**config.mk**
```make
export PLATFORM = ihp-sg13g2
export DESIGN_NAME = multi_mode_wave_generator
export DESIGN_NICKNAME = d
export VERILOG_FILES = /design/src/rtl/wave_gen_pkg.sv /design/src/rtl/wave_phase_acc.sv /design/src/rtl/multi_mode_wave_generator.sv
export SDC_FILE = /design/constraint.sdc
export NUM_CORES = 1
export LEC_CHECK = 0
export ABC_CLOCK_PERIOD_IN_PS = 2190
export BUFFER_PORTS_ARGS = -buffer_cell sg13g2_buf_2
export CELL_PAD_IN_SITES_DETAIL_PLACEMENT = 0
export CELL_PAD_IN_SITES_GLOBAL_PLACEMENT = 1
export CORE_MARGIN = 35
export CORE_UTILIZATION = 38
export CTS_BUF_LIST = sg13g2_buf_2
export CTS_CLUSTER_DIAMETER = 100
export DETAILED_ROUTE_END_ITERATION = 12
export PLACE_DENSITY = 0.74
export SKIP_LAST_GASP = 1
export SYNTH_ARGS = -nofsm -noshare
export SYNTH_HDL_FRONTEND = slang
export SYNTH_HIERARCHICAL = 1
export SYNTH_SLANG_ARGS = --single-unit
```
**constraint.sdc**
```tcl
create_clock -name clk -period 2.19 [get_ports clk]
set_clock_uncertainty 0.15 [all_clocks]
set_input_delay 0.219 -clock clk [delete_from_list [all_inputs] [get_ports clk]]
set_output_delay 0.219 -clock clk [all_outputs]
set_load 0.1 [all_outputs]
```
**src/rtl/wave_gen_pkg.sv**
```systemverilog
// Shared types and reset constants for the multi-mode waveform generator.
package wave_gen_pkg;

    typedef enum logic [1:0] {
        SAW_UP   = 2'd0,
        SAW_DOWN = 2'd1,
        TRIANGLE = 2'd2,
        SQUARE   = 2'd3
    } wave_mode_t;

    localparam wave_mode_t MODE_RESET = SAW_UP;

endpackage

```
**src/rtl/wave_phase_acc.sv**
```systemverilog
// Phase accumulator: adds step on enabled cycles, flags the carry-out
// that marks a period wrap, and can be cleared to zero.
module wave_phase_acc #(
    parameter int ACC_W = 16
) (
    input  logic             clk,
    input  logic             reset,
    input  logic             en,
    input  logic             clear,
    input  logic [ACC_W-1:0] step,
    output logic [ACC_W-1:0] phase,
    output logic             carry
);

    logic [ACC_W:0] sum;

    assign sum   = {1'b0, phase} + {1'b0, step};
    assign carry = en & ~clear & sum[ACC_W];

    always_ff @(posedge clk) begin
        if (reset || clear) begin
            phase <= '0;
        end else if (en) begin
            phase <= sum[ACC_W-1:0];
        end
    end

endmodule

```
**src/rtl/multi_mode_wave_generator.sv**
```systemverilog
// Programmable waveform source: phase accumulator, four shapes, and a
// valid/ready configuration port whose settings take effect at a period wrap.
module multi_mode_wave_generator
    import wave_gen_pkg::*;
#(
    parameter int WIDTH = 8,
    parameter int ACC_W = 16
) (
    input  logic             clk,
    input  logic             reset,
    input  logic             en,
    input  logic             cfg_valid,
    output logic             cfg_ready,
    input  logic [1:0]       cfg_mode,
    input  logic [ACC_W-1:0] cfg_step,
    input  logic [WIDTH-1:0] cfg_duty,
    output logic [WIDTH-1:0] wave_out,
    output logic             wave_valid,
    output logic             wrap
);

    typedef struct packed {
        wave_mode_t       mode;
        logic [ACC_W-1:0] step;
        logic [WIDTH-1:0] duty;
    } cfg_t;

    localparam logic [ACC_W-1:0] STEP_RESET = ACC_W'(1) << (ACC_W - WIDTH);
    localparam logic [WIDTH-1:0] DUTY_RESET = WIDTH'(1) << (WIDTH - 1);
    localparam cfg_t CFG_RESET = '{mode: MODE_RESET, step: STEP_RESET, duty: DUTY_RESET};

    cfg_t             shadow;
    cfg_t             active;
    logic             pending;
    logic             accept;
    logic             force_apply;
    logic             apply;
    logic             phase_wrapped;
    logic [ACC_W-1:0] phase;
    logic             carry;
    logic [WIDTH-1:0] p;
    logic [WIDTH-1:0] tri_t;
    logic [WIDTH-1:0] shape;

    assign cfg_ready   = ~pending;
    assign accept      = cfg_valid & ~pending;
    // A stalled or zero-step accumulator never carries, so apply at once and restart the period.
    assign force_apply = pending & (~en | (active.step == '0));
    assign apply       = pending & (carry | force_apply);

    wave_phase_acc #(
        .ACC_W(ACC_W)
    ) u_phase_acc (
        .clk   (clk),
        .reset (reset),
        .en    (en),
        .clear (force_apply),
        .step  (active.step),
        .phase (phase),
        .carry (carry)
    );

    assign p     = phase[ACC_W-1 -: WIDTH];
    assign tri_t = {p[WIDTH-2:0], 1'b0};

    always_comb begin
        // NOTE: assign a default before the case so no path leaves shape unassigned (no latch).
        shape = '0;
        unique case (active.mode)
            SAW_UP:   shape = p;
            SAW_DOWN: shape = ~p;
            TRIANGLE: shape = p[WIDTH-1] ? ~tri_t : tri_t;
            SQUARE:   shape = (p < active.duty) ? '1 : '0;
        endcase
    end

    // NOTE: sequential state uses non-blocking assignments so every register samples pre-edge values.
    always_ff @(posedge clk) begin
        if (reset) begin
            shadow        <= CFG_RESET;
            active        <= CFG_RESET;
            pending       <= 1'b0;
            phase_wrapped <= 1'b0;
            wave_out      <= '0;
            wave_valid    <= 1'b0;
            wrap          <= 1'b0;
        end else begin
            if (accept) begin
                shadow  <= '{mode: wave_mode_t'(cfg_mode), step: cfg_step, duty: cfg_duty};
                pending <= 1'b1;
            end
            if (apply) begin
                active  <= shadow;
                pending <= 1'b0;
            end
            // Remembers that the held phase came from a carry until a valid sample reports it.
            if (force_apply) begin
                phase_wrapped <= 1'b0;
            end else if (en) begin
                phase_wrapped <= carry;
            end
            wave_out   <= shape;
            wave_valid <= en;
            wrap       <= phase_wrapped & en;
        end
    end

endmodule

```
==> summary.md, run 1 <==
| Metric | Value |
|---|---|
| Outcome | `finished with violations` |
| Failing checks | `max-fanout violations, negative setup slack` |
| H-tree Lvls | `4` |
| Clock power share | `20.4%` |
| #FFs+latches synth | `80` |
| Register share of total power | `67.2%` |
| Worst R2R Setup Slack | `-20 ps` |
| Final worst path period need | `2210 ps` |
| Vias per inst | `5.30` |
| Synthesized area | `0.00819 mm2` |
| Setup ws final | `-20.2 ps` |
| VDD IR max | `3.41 mV` |
| Slew headroom | `85.8%` |
| CTS tree | `built` |
| Fin crit share | `101%` |
| Diode count | `0` |
| Final ANT Viol Nets | `0` |
| Hold Crit Class | `register to register` |
| # rows | `38` |
| Crit path DAT | `2280 ps` |
| Router iterations before antenna repair | `4` |
| First-pass GRT wire length | `25.1 mm` |
| Share of Yosys cell area claimed by the top area cell type | `47.9%` |
| IO buf count | `40` |
| RSZ-0062 raised after global routing | `true` |
| Gpl congestion | `0.500` |
| Syn_area_per_cell | `15.7 um2` |
| Initial antenna violation count | `0` |
| Cell family with most CP delay | `compound AO/OA/AOI/OAI gates` |
| Slowest cell delay on critical path | `250 ps` |
| Final Max Slew Viols | `0` |
| Kind of critical path | `register to register` |
| Sequential fraction of the synthesis area | `47.9%` |
| Core area | `0.0210 mm2` |
| PD cells | `294 mW/mm2` |
| Net Sw Frac | `19.5%` |
| # nets final | `777` |
| Switching pwr | `0.600 mW` |
| Most common cell in the netlist | `nand2_1` |
| Pleak | `705 nW` |
| GRT Resource Usage Total | `4.50%` |
| Number of global-route vias before repair | `4001` |
| Wl on Metal2 | `8.56 mm` |
| DRC Markers | `0` |
| Worst path slowest cell | `or4_1` |
| Final Hold Viols | `0` |
| Clock buffer depth | `2` |
| Tap cells | `0` |
| Routed Metal4 length | `484 um` |
| Top FF cell, synth | `dfrbpq_1` |
| Fmax | `0.452 GHz` |
| WL Metal3 | `7.00 mm` |
| Area leader, netlist | `dfrbpq_1` |
| CP Buf/Inv Count | `2` |
| CP endpoint kind | `register` |
| CP Launch Point | `u_phase_acc/phase[4]` |
| HPWL Detailed | `12.4 mm` |
| Die Y | `217 um` |
| Clk sinks | `80` |
| CP startpoint kind | `register` |
| Max-fanout violation count | `1` |
| Io pins | `41` |
| Post-synth cell types | `32` |
| Yosys warning count | `4` |
| Die X | `217 um` |
| Place WS | `-85.3 ps` |
| Critical R2R Launch | `u_phase_acc/phase[4]` |
| Largest net degree at the start of global routing | `17` |
| Worst skew pair latency | `350 ps` |
| Crit-path cells | `xor2_1 -> o21ai_1 -> or4_1 -> a21o_1 -> o21ai_1 -> nand4_1 -> nand4_1 -> a21oi_1 -> o21ai_1 -> nor2b_2 -> a21oi_2 -> buf_8 -> buf_8 -> nand2_2 -> a21oi_2` |
| Pint | `2.48 mW` |
| Gate power share | `12.5%` |
| Final setup viols | `24` |
| Area Overhead vs Synth | `27.8%` |
| Total grt overflow | `0` |
| Crit-path most repeated cell | `o21ai_1` |
| Share of layout cells above drive strength 1 | `18.8%` |
| Top post-synthesis cells by count | `nand2_1 (97), dfrbpq_1 (80), a21oi_1 (51)` |
| Syn Inst Count | `522` |
| Initial DRC Count | `137` |
| Die area | `0.0470 mm2` |
| Synth top area cells | `dfrbpq_1 (48%), nand2_1 (8.6%), a21oi_1 (5.6%)` |
| Measured slew at the worst slew-check pin | `357 ps` |
| WP data required | `2260 ps` |
| Min-delay src | `shadow[22]` |
| Drt total wl | `16.1 mm` |
| Max Cap Viol | `0` |
| Initial Util | `38.9%` |
| Clock slew at reported path FFs | `70 ps` |
| Avg WL per Cell | `21.1 um` |
| TritonCTS Buffers | `17` |
| Post-Route Setup TNS | `-283 ps` |
| Via count | `4030` |
| Root Buffer | `buf_2` |
| Maximum fanout along the worst path | `8` |
==> per-stage QoR <==
stage               cells  hold slack, ps  instance area, um2  power (mW)  util, %
global placement      686             129                9430        2.43     44.9
floorplan             600             102                8800        2.35        -
finish                760             147               10500        3.08     49.8
detailed placement    686             127                9430        2.44     44.9
global route          760             156               10500        3.19     49.8
CTS                   752            13.6               10300        3.08     48.8
==> kinds of logic after synthesis <==
logic type	synth area share [%]
mux	1.77
other cells	0.177
xor+xnor	4.79
flops	47.9
simple gates	25.8
buf+inv	3.79
compound gates	15.8
==> state kept, by name (all words and copies together) (netlist names) <==
signal and cells:
u_phase_acc/phase 16, phase_wrapped 1, shadow 26, wrap 1, active 26, wave_out 8
pending 1, wave_valid 1
==> layout make-up <==
class	instances	area (um2)
Multi-Input combinational cell	401	4010
Clock buffer	32	290
Fill cell	1235	10600
Sequential cell	80	3930
Inverter	15	81.6
Tie cell	80	581
Timing Repair Buffer	152	1580
==> worst min-delay path: cells and delay by family, from the launching register on <==
| family | cells | cell delay, ps |
|---|---|---|
| flip-flops | 1 | 200 |
| AO/OA/AOI/OAI | 1 | 50 |
| AND/OR/NAND/NOR | 1 | 30 |
==> power by group through the flow <==
stage	clock (mW)	sequential, mW	combinational, mW
final	0.626	2.07	0.383
after global routing	0.708	2.07	0.420
after CTS	0.649	2.07	0.367
after global placement	0	2.11	0.323
after detailed placement	0	2.11	0.332
after floorplan	0	2.14	0.205
==> per-layer routing <==
layer | up-vias | part of all wire, % | GRT usage [%]
Metal1 | 2210 | - | -
Metal2 | 1740 | 53 | 11.2
Metal3 | 78 | 44 | 7.18
Metal4 | 2 | 3.0 | 0
Metal5 | - | 0.11 | 0
==> path summary, 6_finish.rpt <==
check,to,cells after the start
max,active[10],15
min reg2reg,active[22],2
min,active[22],2
max reg2reg,active[10],15
==> placed cells by master (no fill, tap or decap), types with 2 or more instances in the layout <==
cell type	instances
a21o_1	17
a21oi_1	49
a21oi_2	21
a221oi_1	3
a22oi_1	8
and2_1	7
and3_1	4
buf_1	73
buf_2	73
buf_8	8
dfrbpq_1	75
dfrbpq_2	5
dlygate4sd3_1	29
inv_1	15
mux2_1	8
nand2_1	88
nand2_2	27
nand2b_1	10
nand3_1	18
nand3b_1	2
nand4_1	5
nor2_1	42
nor2b_1	5
nor3_1	10
nor4_1	2
nor4_2	4
o21ai_1	22
or2_1	12
or3_1	4
tiehi	80
xnor2_1	17
xor2_1	10
==> what timing repair did <==
item	in CTS	in global routing
setup buffers	7	7
endpoints found under the hold margin	27	5
pin swaps	7	12
hold buffers	27	2
resized for setup	6	24
endpoints found under the setup margin	26	27
(Power assumes the default switching activity.)
==> run 2, diff against run 1 <==
--- a/config.mk
+++ b/config.mk
@@ -9,6 +9,7 @@
 export BUFFER_PORTS_ARGS = -buffer_cell sg13g2_buf_2
 export CELL_PAD_IN_SITES_DETAIL_PLACEMENT = 0
 export CELL_PAD_IN_SITES_GLOBAL_PLACEMENT = 1
+export CORE_ASPECT_RATIO = 0.75
 export CORE_MARGIN = 35
 export CORE_UTILIZATION = 38
 export CTS_BUF_LIST = sg13g2_buf_2
==> run 2 against run 1 <==
Against the previous run: the flow still finishes with violations (max-fanout violations, negative setup slack); global-route usage is 0.20 points higher; via count rose by 0.94%; cell count up 1.4%; critical path type unchanged; highest routed layer unchanged.
==> summary.md, run 2 (same netlist as run 1, synthesis figures left out) <==
| Metric | Value |
|---|---|
| Wl on Metal2 | `8.55 mm (was 8.56 mm)` |
| Place WS | `-55.2 ps (was -85.3 ps)` |
| Max Cap Viol | `0 (unchanged)` |
| Clock slew at reported path FFs | `90 ps (was 70 ps)` |
| First-pass GRT wire length | `26.4 mm (was 25.1 mm)` |
| Most frequent cells in the layout | `nand2_1 (90), buf_1 (84), tiehi (80) (was nand2_1 (88), tiehi (80), dfrbpq_1 (75))` |
| # nets final | `788 (was 777)` |
| PD cells | `293 mW/mm2 (was 294 mW/mm2)` |
| Net Sw Frac | `19.8% (was 19.5%)` |
| Largest regs | `active: 26 flops, shadow: 26 flops, u_phase_acc/phase: 16 flops (unchanged)` |
| CTS tree | `built (unchanged)` |
| Worst skew pair latency | `350 ps (about the same)` |
| Failing checks | `max-fanout violations, negative setup slack (unchanged)` |
| # rows | `32 (was 38)` |
| DRC Markers | `0 (unchanged)` |
| Die area | `0.0472 mm2 (was 0.0470 mm2)` |
| IO buf count | `40 (unchanged)` |
| Router iterations before antenna repair | `4 (unchanged)` |
| Kind of critical path | `register to register (unchanged)` |
| Fmax | `0.454 GHz (was 0.452 GHz)` |
| Initial antenna violation count | `0 (unchanged)` |
| Core area | `0.0205 mm2 (was 0.0210 mm2)` |
| Area Overhead vs Synth | `28.4% (was 27.8%)` |
| Maximum fanout along the worst path | `7 (was 8)` |
| CP Launch Point | `u_phase_acc/phase[4] (unchanged)` |
| Vias per inst | `5.28 (was 5.30)` |
| Slew headroom | `85.2% (was 85.8%)` |
| Die X | `240 um (was 217 um)` |
| Post-Route Setup TNS | `-75.8 ps (was -283 ps)` |
| CP endpoint | `active[23] (was active[10])` |
| Register share of total power | `67.0% (was 67.2%)` |
| CP startpoint kind | `register (unchanged)` |
| Tot Pwr | `3.08 mW (about the same)` |
| Max-fanout violation count | `1 (unchanged)` |
| Number of global-route vias before repair | `4257 (was 4001)` |
| TritonCTS Buffers | `17 (unchanged)` |
| Cells on worst reg2reg path | `16 (was 15)` |
| Hold Crit Class | `input port to register (was register to register)` |
| Drt total wl | `16.8 mm (was 16.1 mm)` |
| Pint | `2.47 mW (was 2.48 mW)` |
| Clk sinks | `80 (unchanged)` |
| Diode count | `0 (unchanged)` |
| Pleak | `665 nW (was 705 nW)` |
| Final Max Slew Viols | `0 (unchanged)` |
| Initial Util | `40.0% (was 38.9%)` |
| Final ANT Viol Nets | `0 (unchanged)` |
| Clock power share | `20.5% (was 20.4%)` |
| Final worst path period need | `2200 ps (was 2210 ps)` |
| Gate power share | `12.5% (about the same)` |
| Avg WL per Cell | `21.8 um (was 21.1 um)` |
| Die Y | `197 um (was 217 um)` |
| Share of layout cells above drive strength 1 | `18.0% (was 18.8%)` |
| VDD IR max | `2.64 mV (was 3.41 mV)` |
| Clock buffer depth | `2 (unchanged)` |
| Final Hold Viols | `0 (unchanged)` |
| Placed Cells incl. Taps | `691 (was 686)` |
| Io pins | `41 (unchanged)` |
| Gpl congestion | `0.492 (was 0.500)` |
| Final setup viols | `9 (was 24)` |
| Initial DRC Count | `159 (was 137)` |
| WL Metal3 | `7.77 mm (was 7.00 mm)` |
| Crit path DAT | `2260 ps (was 2280 ps)` |
| Routed Metal4 length | `480 um (was 484 um)` |
| Commonest non-fill, non-tap cell in the layout | `nand2_1 (unchanged)` |
| Fin crit share | `101% (about the same)` |
| Tap cells | `0 (unchanged)` |
| WP data required | `2250 ps (was 2260 ps)` |
| H-tree Lvls | `4 (unchanged)` |
| Post-layout util | `51.3% (was 49.8%)` |
| Worst R2R Setup Slack | `-10 ps (was -20 ps)` |
| Largest net degree at the start of global routing | `17 (unchanged)` |
| RSZ-0062 raised after global routing | `true (unchanged)` |
| Total grt overflow | `0 (unchanged)` |
| Switching pwr | `0.610 mW (was 0.600 mW)` |
| Outcome | `finished with violations (unchanged)` |
| Root Buffer | `buf_2 (unchanged)` |
| Critical R2R Launch | `u_phase_acc/phase[4] (unchanged)` |
| HPWL Detailed | `12.8 mm (was 12.4 mm)` |
| CP endpoint kind | `register (unchanged)` |
| Via count | `4068 (was 4030)` |
| Reg-to-Reg End | `active[23] (was active[10])` |
| GRT Resource Usage Total | `4.71% (was 4.50%)` |
| Non-Filler Instances | `771 (was 760)` |
| Measured slew at the worst slew-check pin | `372 ps (was 357 ps)` |
| Setup ws final | `-14.2 ps (was -20.2 ps)` |
-- run 2: cell count changes in the layout (fill, tap and decap cells not counted), sizes merged --
| cell | delta |
|---|---|
| buf | +12 |
| dlygate4sd3 | -1 |
-- run 2: worst max-delay path, cell delays in order, from the launching register on --
cell	delay, ps
dfrbpq_2	220
xor2_1	120
o21ai_1	80
or4_1	230
a21o_1	130
o21ai_1	90
nand4_1	190
nand4_1	110
a21oi_1	80
o21ai_1	140
nor2b_1	70
buf_2	90
a21oi_2	70
buf_8	110
buf_8	80
nand2_1	50
a21oi_1	70
-- run 2: area by class of cell --
type	instances	area, um2
Fill cell	1235	9980
Multi-Input combinational cell	401	3980
Sequential cell	80	3930
Timing Repair Buffer	163	1650
Tie cell	80	581
Clock buffer	32	290
Inverter	15	81.6
-- run 2: power by group through the flow --
stage,clock [mW],combinational [mW],sequential (mW)
3_5_place_dp,0,0.335,2.11
4_1_cts,0.658,0.377,2.06
5_1_grt,0.725,0.422,2.06
6_report,0.633,0.385,2.07
3_3_place_gp,0,0.329,2.10
2_1_floorplan,0,0.205,2.14
-- run 2: worst min path at each step --
stage / start / to / slack, ps / depth (start not counted)
5_1_grt: cfg_valid / shadow[23] / 2 / 4
2_1_floorplan: phase_wrapped / wrap / 100 / 1
6_report: cfg_valid / shadow[17] / 30 / 4
4_1_cts: en / u_phase_acc/phase[12] / 10 / 4
3_3_place_gp: phase_wrapped / wrap / 130 / 1
3_5_place_dp: phase_wrapped / wrap / 130 / 1
-- run 2: timing repair --
action,in CTS,in global routing
endpoints found under the setup margin,25,28
hold buffers,27,1
setup buffers,12,11
endpoints found under the hold margin,28,1
gates resized for setup,11,15
gates cloned,0,0
pin swaps,6,13
-- run 2: routing by layer --
metal	track usage [%]	vias to the layer above	share of wire, %
Metal5	0	-	0.036
Metal4	0.0362	2	2.9
Metal3	8.35	85	46
Metal2	10.7	1755	51
Metal1	-	2226	-
-- run 2: stage by stage --
stage          hold slack, ps  cell area, um2
2_1_floorplan             102            8800
3_3_place_gp              127            9460
3_5_place_dp              130            9460
4_1_cts                  9.85           10400
5_1_grt                  1.66           10500
6_report                 34.4           10500
==> run 3, diff against run 2 <==
--- a/config.mk
+++ b/config.mk
@@ -12,7 +12,7 @@
 export CORE_ASPECT_RATIO = 0.75
 export CORE_MARGIN = 35
 export CORE_UTILIZATION = 38
-export CTS_BUF_LIST = sg13g2_buf_2
+export CTS_BUF_LIST = sg13g2_buf_16
 export CTS_CLUSTER_DIAMETER = 100
 export DETAILED_ROUTE_END_ITERATION = 12
 export PLACE_DENSITY = 0.74
==> run 3 against run 2 <==
Against the previous run: the flow still finishes with violations (max-fanout violations, negative setup slack); global-route usage is essentially flat; first-iteration DRC count grew 2.5%; combinational power shrank 6.5%; sequential share of layout area shrank 0.68 points; critical path type unchanged.
==> summary.md, run 3 (same netlist as run 1, synthesis figures left out) <==
| Metric | Value |
|---|---|
| Die X | `240 um (unchanged)` |
| Hold Crit Class | `input port to register (unchanged)` |
| Hold slack | `24.3 ps (was 34.4 ps)` |
| Drt total wl | `16.4 mm (was 16.8 mm)` |
| Io pins | `41 (unchanged)` |
| Pint | `3.34 mW (was 2.47 mW)` |
| Register share of total power | `51.0% (was 67.0%)` |
| Core area | `0.0205 mm2 (unchanged)` |
| Final worst path period need | `2210 ps (was 2200 ps)` |
| Post-layout util | `52.2% (was 51.3%)` |
| VDD IR max | `17.0 mV (was 2.64 mV)` |
| Total grt overflow | `0 (unchanged)` |
| Measured slew at the worst slew-check pin | `370 ps (was 372 ps)` |
| Tap cells | `0 (unchanged)` |
| H-tree Lvls | `4 (unchanged)` |
| Router iterations before antenna repair | `4 (unchanged)` |
| Final ANT Viol Nets | `0 (unchanged)` |
| # rows | `32 (unchanged)` |
| Share of layout cells above drive strength 1 | `16.1% (was 18.0%)` |
| Via count | `3997 (was 4068)` |
| Kind of critical path | `register to register (unchanged)` |
| Pleak | `662 nW (was 665 nW)` |
| Maximum fanout along the worst path | `6 (was 7)` |
| Clock slew at reported path FFs | `20 ps (was 90 ps)` |
| Avg WL per Cell | `21.9 um (was 21.8 um)` |
| Crit-path cells | `a21o_1 -> a221oi_1 -> or4_1 -> a21o_1 -> o21ai_1 -> nand4_1 -> nand4_1 -> buf_1 -> a21oi_1 -> o21ai_1 -> nor2b_1 -> buf_2 -> a21oi_2 -> buf_8 -> buf_8 -> nand2_1 -> nand3_1 (was xor2_1 -> o21ai_1 -> or4_1 -> a21o_1 -> o21ai_1 -> nand4_1 -> nand4_1 -> a21oi_1 -> o21ai_1 -> nor2b_1 -> buf_2 -> a21oi_2 -> buf_8 -> buf_8 -> nand2_1 -> a21oi_1)` |
| GRT Resource Usage Total | `4.67% (was 4.71%)` |
| Die Y | `197 um (unchanged)` |
| Most frequent cells in the layout | `nand2_1 (92), buf_1 (82), tiehi (80) (was nand2_1 (90), buf_1 (84), tiehi (80))` |
| Net Sw Frac | `18.6% (was 19.8%)` |
| Placed Area | `0.00946 mm2 (unchanged)` |
| Clock power share | `40.2% (was 20.5%)` |
| Outcome | `finished with violations (unchanged)` |
| HPWL Detailed | `12.8 mm (unchanged)` |
| Slew headroom | `85.2% (about the same)` |
| Initial DRC Count | `163 (was 159)` |
| Failing checks | `max-fanout violations, negative setup slack (unchanged)` |
| CP endpoint kind | `register (unchanged)` |
| Setup ws final | `-21.6 ps (was -14.2 ps)` |
| Diode count | `0 (unchanged)` |
| IO buf count | `40 (unchanged)` |
| Vias per inst | `5.33 (was 5.28)` |
| Final setup viols | `11 (was 9)` |
| Switching pwr | `0.764 mW (was 0.610 mW)` |
| Die area | `0.0472 mm2 (unchanged)` |
| Final Max Slew Viols | `0 (unchanged)` |
| Max Cap Viol | `0 (unchanged)` |
| Gpl congestion | `0.492 (unchanged)` |
| Routed Metal4 length | `333 um (was 480 um)` |
| Initial Util | `40.0% (unchanged)` |
| Clk sinks | `80 (unchanged)` |
| Max-fanout violation count | `1 (unchanged)` |
| First-pass GRT wire length | `26.0 mm (was 26.4 mm)` |
| Cell family with most CP delay | `compound AO/OA/AOI/OAI gates (unchanged)` |
| Final Hold Viols | `0 (unchanged)` |
| Gate power share | `8.8% (was 12.5%)` |
| # nets final | `767 (was 788)` |
| Root Buffer | `buf_16 (was buf_2)` |
| CP startpoint kind | `register (unchanged)` |
| Worst path slowest cell | `a221oi_1 (was or4_1)` |
| Largest regs | `active: 26 flops, shadow: 26 flops, u_phase_acc/phase: 16 flops (unchanged)` |
| Fmax | `0.452 GHz (was 0.454 GHz)` |
| Commonest non-fill, non-tap cell in the layout | `nand2_1 (unchanged)` |
| Place WS | `-55.2 ps (unchanged)` |
| Slowest cell delay on critical path | `200 ps (was 230 ps)` |
| WP data required | `2120 ps (was 2250 ps)` |
| Area Overhead vs Synth | `30.7% (was 28.4%)` |
| Wl on Metal2 | `8.36 mm (was 8.55 mm)` |
| CTS tree | `built (unchanged)` |
| Initial antenna violation count | `0 (unchanged)` |
| PD cells | `383 mW/mm2 (was 293 mW/mm2)` |
| Post-route design area | `0.0107 mm2 (was 0.0105 mm2)` |
| Fin crit share | `101% (about the same)` |
| RSZ-0062 raised after global routing | `true (unchanged)` |
| Worst skew pair latency | `220 ps (was 350 ps)` |
| WL Metal3 | `7.75 mm (was 7.77 mm)` |
| Crit path DAT | `2150 ps (was 2260 ps)` |
| TritonCTS Buffers | `17 (unchanged)` |
| Number of global-route vias before repair | `4183 (was 4257)` |
| CP Buf/Inv Count | `4 (was 3)` |
| Clock buffer depth | `2 (unchanged)` |
| Tot Pwr | `4.10 mW (was 3.08 mW)` |
| DRC Markers | `0 (unchanged)` |
| Largest net degree at the start of global routing | `17 (unchanged)` |
-- run 3: changes by cell type in the layout (fill, tap and decap cells not counted), sizes merged --
| cell | previous run | this run |
|---|---|---|
| buf | 167 | 150 |
| dlygate4sd3 | 28 | 9 |
| inv | 15 | 30 |
-- run 3: repair_timing --
action,in CTS,in global routing
hold buffers,9,0
endpoints found under the setup margin,25,28
endpoints found under the hold margin,9,0
resized for setup,8,13
pin swaps,3,8
cloned,0,0
setup buffers,11,8
-- run 3: layout make-up --
type	count	area [um2]
clock buffers	17	771
clock inverters	15	81.6
fillers	1222	9790
inverters	15	81.6
multi-input cells	401	3970
flip-flops and latches	80	3930
tie cells	80	581
repair buffers	142	1290
-- run 3: through the flow --
| stage | TNS (ps) | std cells |
|---|---|---|
| global placement | 0 | 691 |
| finish | -59.2 | 750 |
| floorplan | -14.7 | 600 |
| global route | -3590 | 750 |
| CTS | -6.79 | 743 |
| detailed placement | -675 | 691 |
-- run 3: power groups by stage --
stage                     clock network, mW  registers, mW  logic, mW
after floorplan                           0           2.14      0.205
after global placement                    0           2.10      0.329
after detailed placement                  0           2.11      0.335
after CTS                              1.68           2.09      0.356
after global routing                   1.74           2.09      0.396
final                                  1.65           2.09      0.360
-- run 3: worst paths after layout --
kind              depth (start not counted)          to  slack (ps)                 start
setup reg to reg                         17  active[16]         -20  u_phase_acc/phase[0]
setup / recovery                         17  active[16]         -20  u_phase_acc/phase[0]
hold reg to reg                           1        wrap         130         phase_wrapped
hold / removal                            3  shadow[22]          20          cfg_step[14]
-- run 3: worst reg2reg max path: stages, from the launching register on --
cell and delay [ps]:
dfrbpq_2 180, a21o_1 130, a221oi_1 200, or4_1 140, a21o_1 120, o21ai_1 100, nand4_1 90, nand4_1 130
buf_1 110, a21oi_1 80, o21ai_1 100, nor2b_1 90, buf_2 100, a21oi_2 60, buf_8 100, buf_8 80
nand2_1 40, nand3_1 80
-- run 3: per-layer routing --
| metal | global-route usage, % | vias up | part of all wire, % |
|---|---|---|---|
| Metal4 | 0.0542 | 2 | 2.0 |
| Metal2 | 10.4 | 1725 | 51 |
| Metal1 | - | 2193 | - |
| Metal5 | 0 | - | 0.012 |
| Metal3 | 8.38 | 77 | 47 |
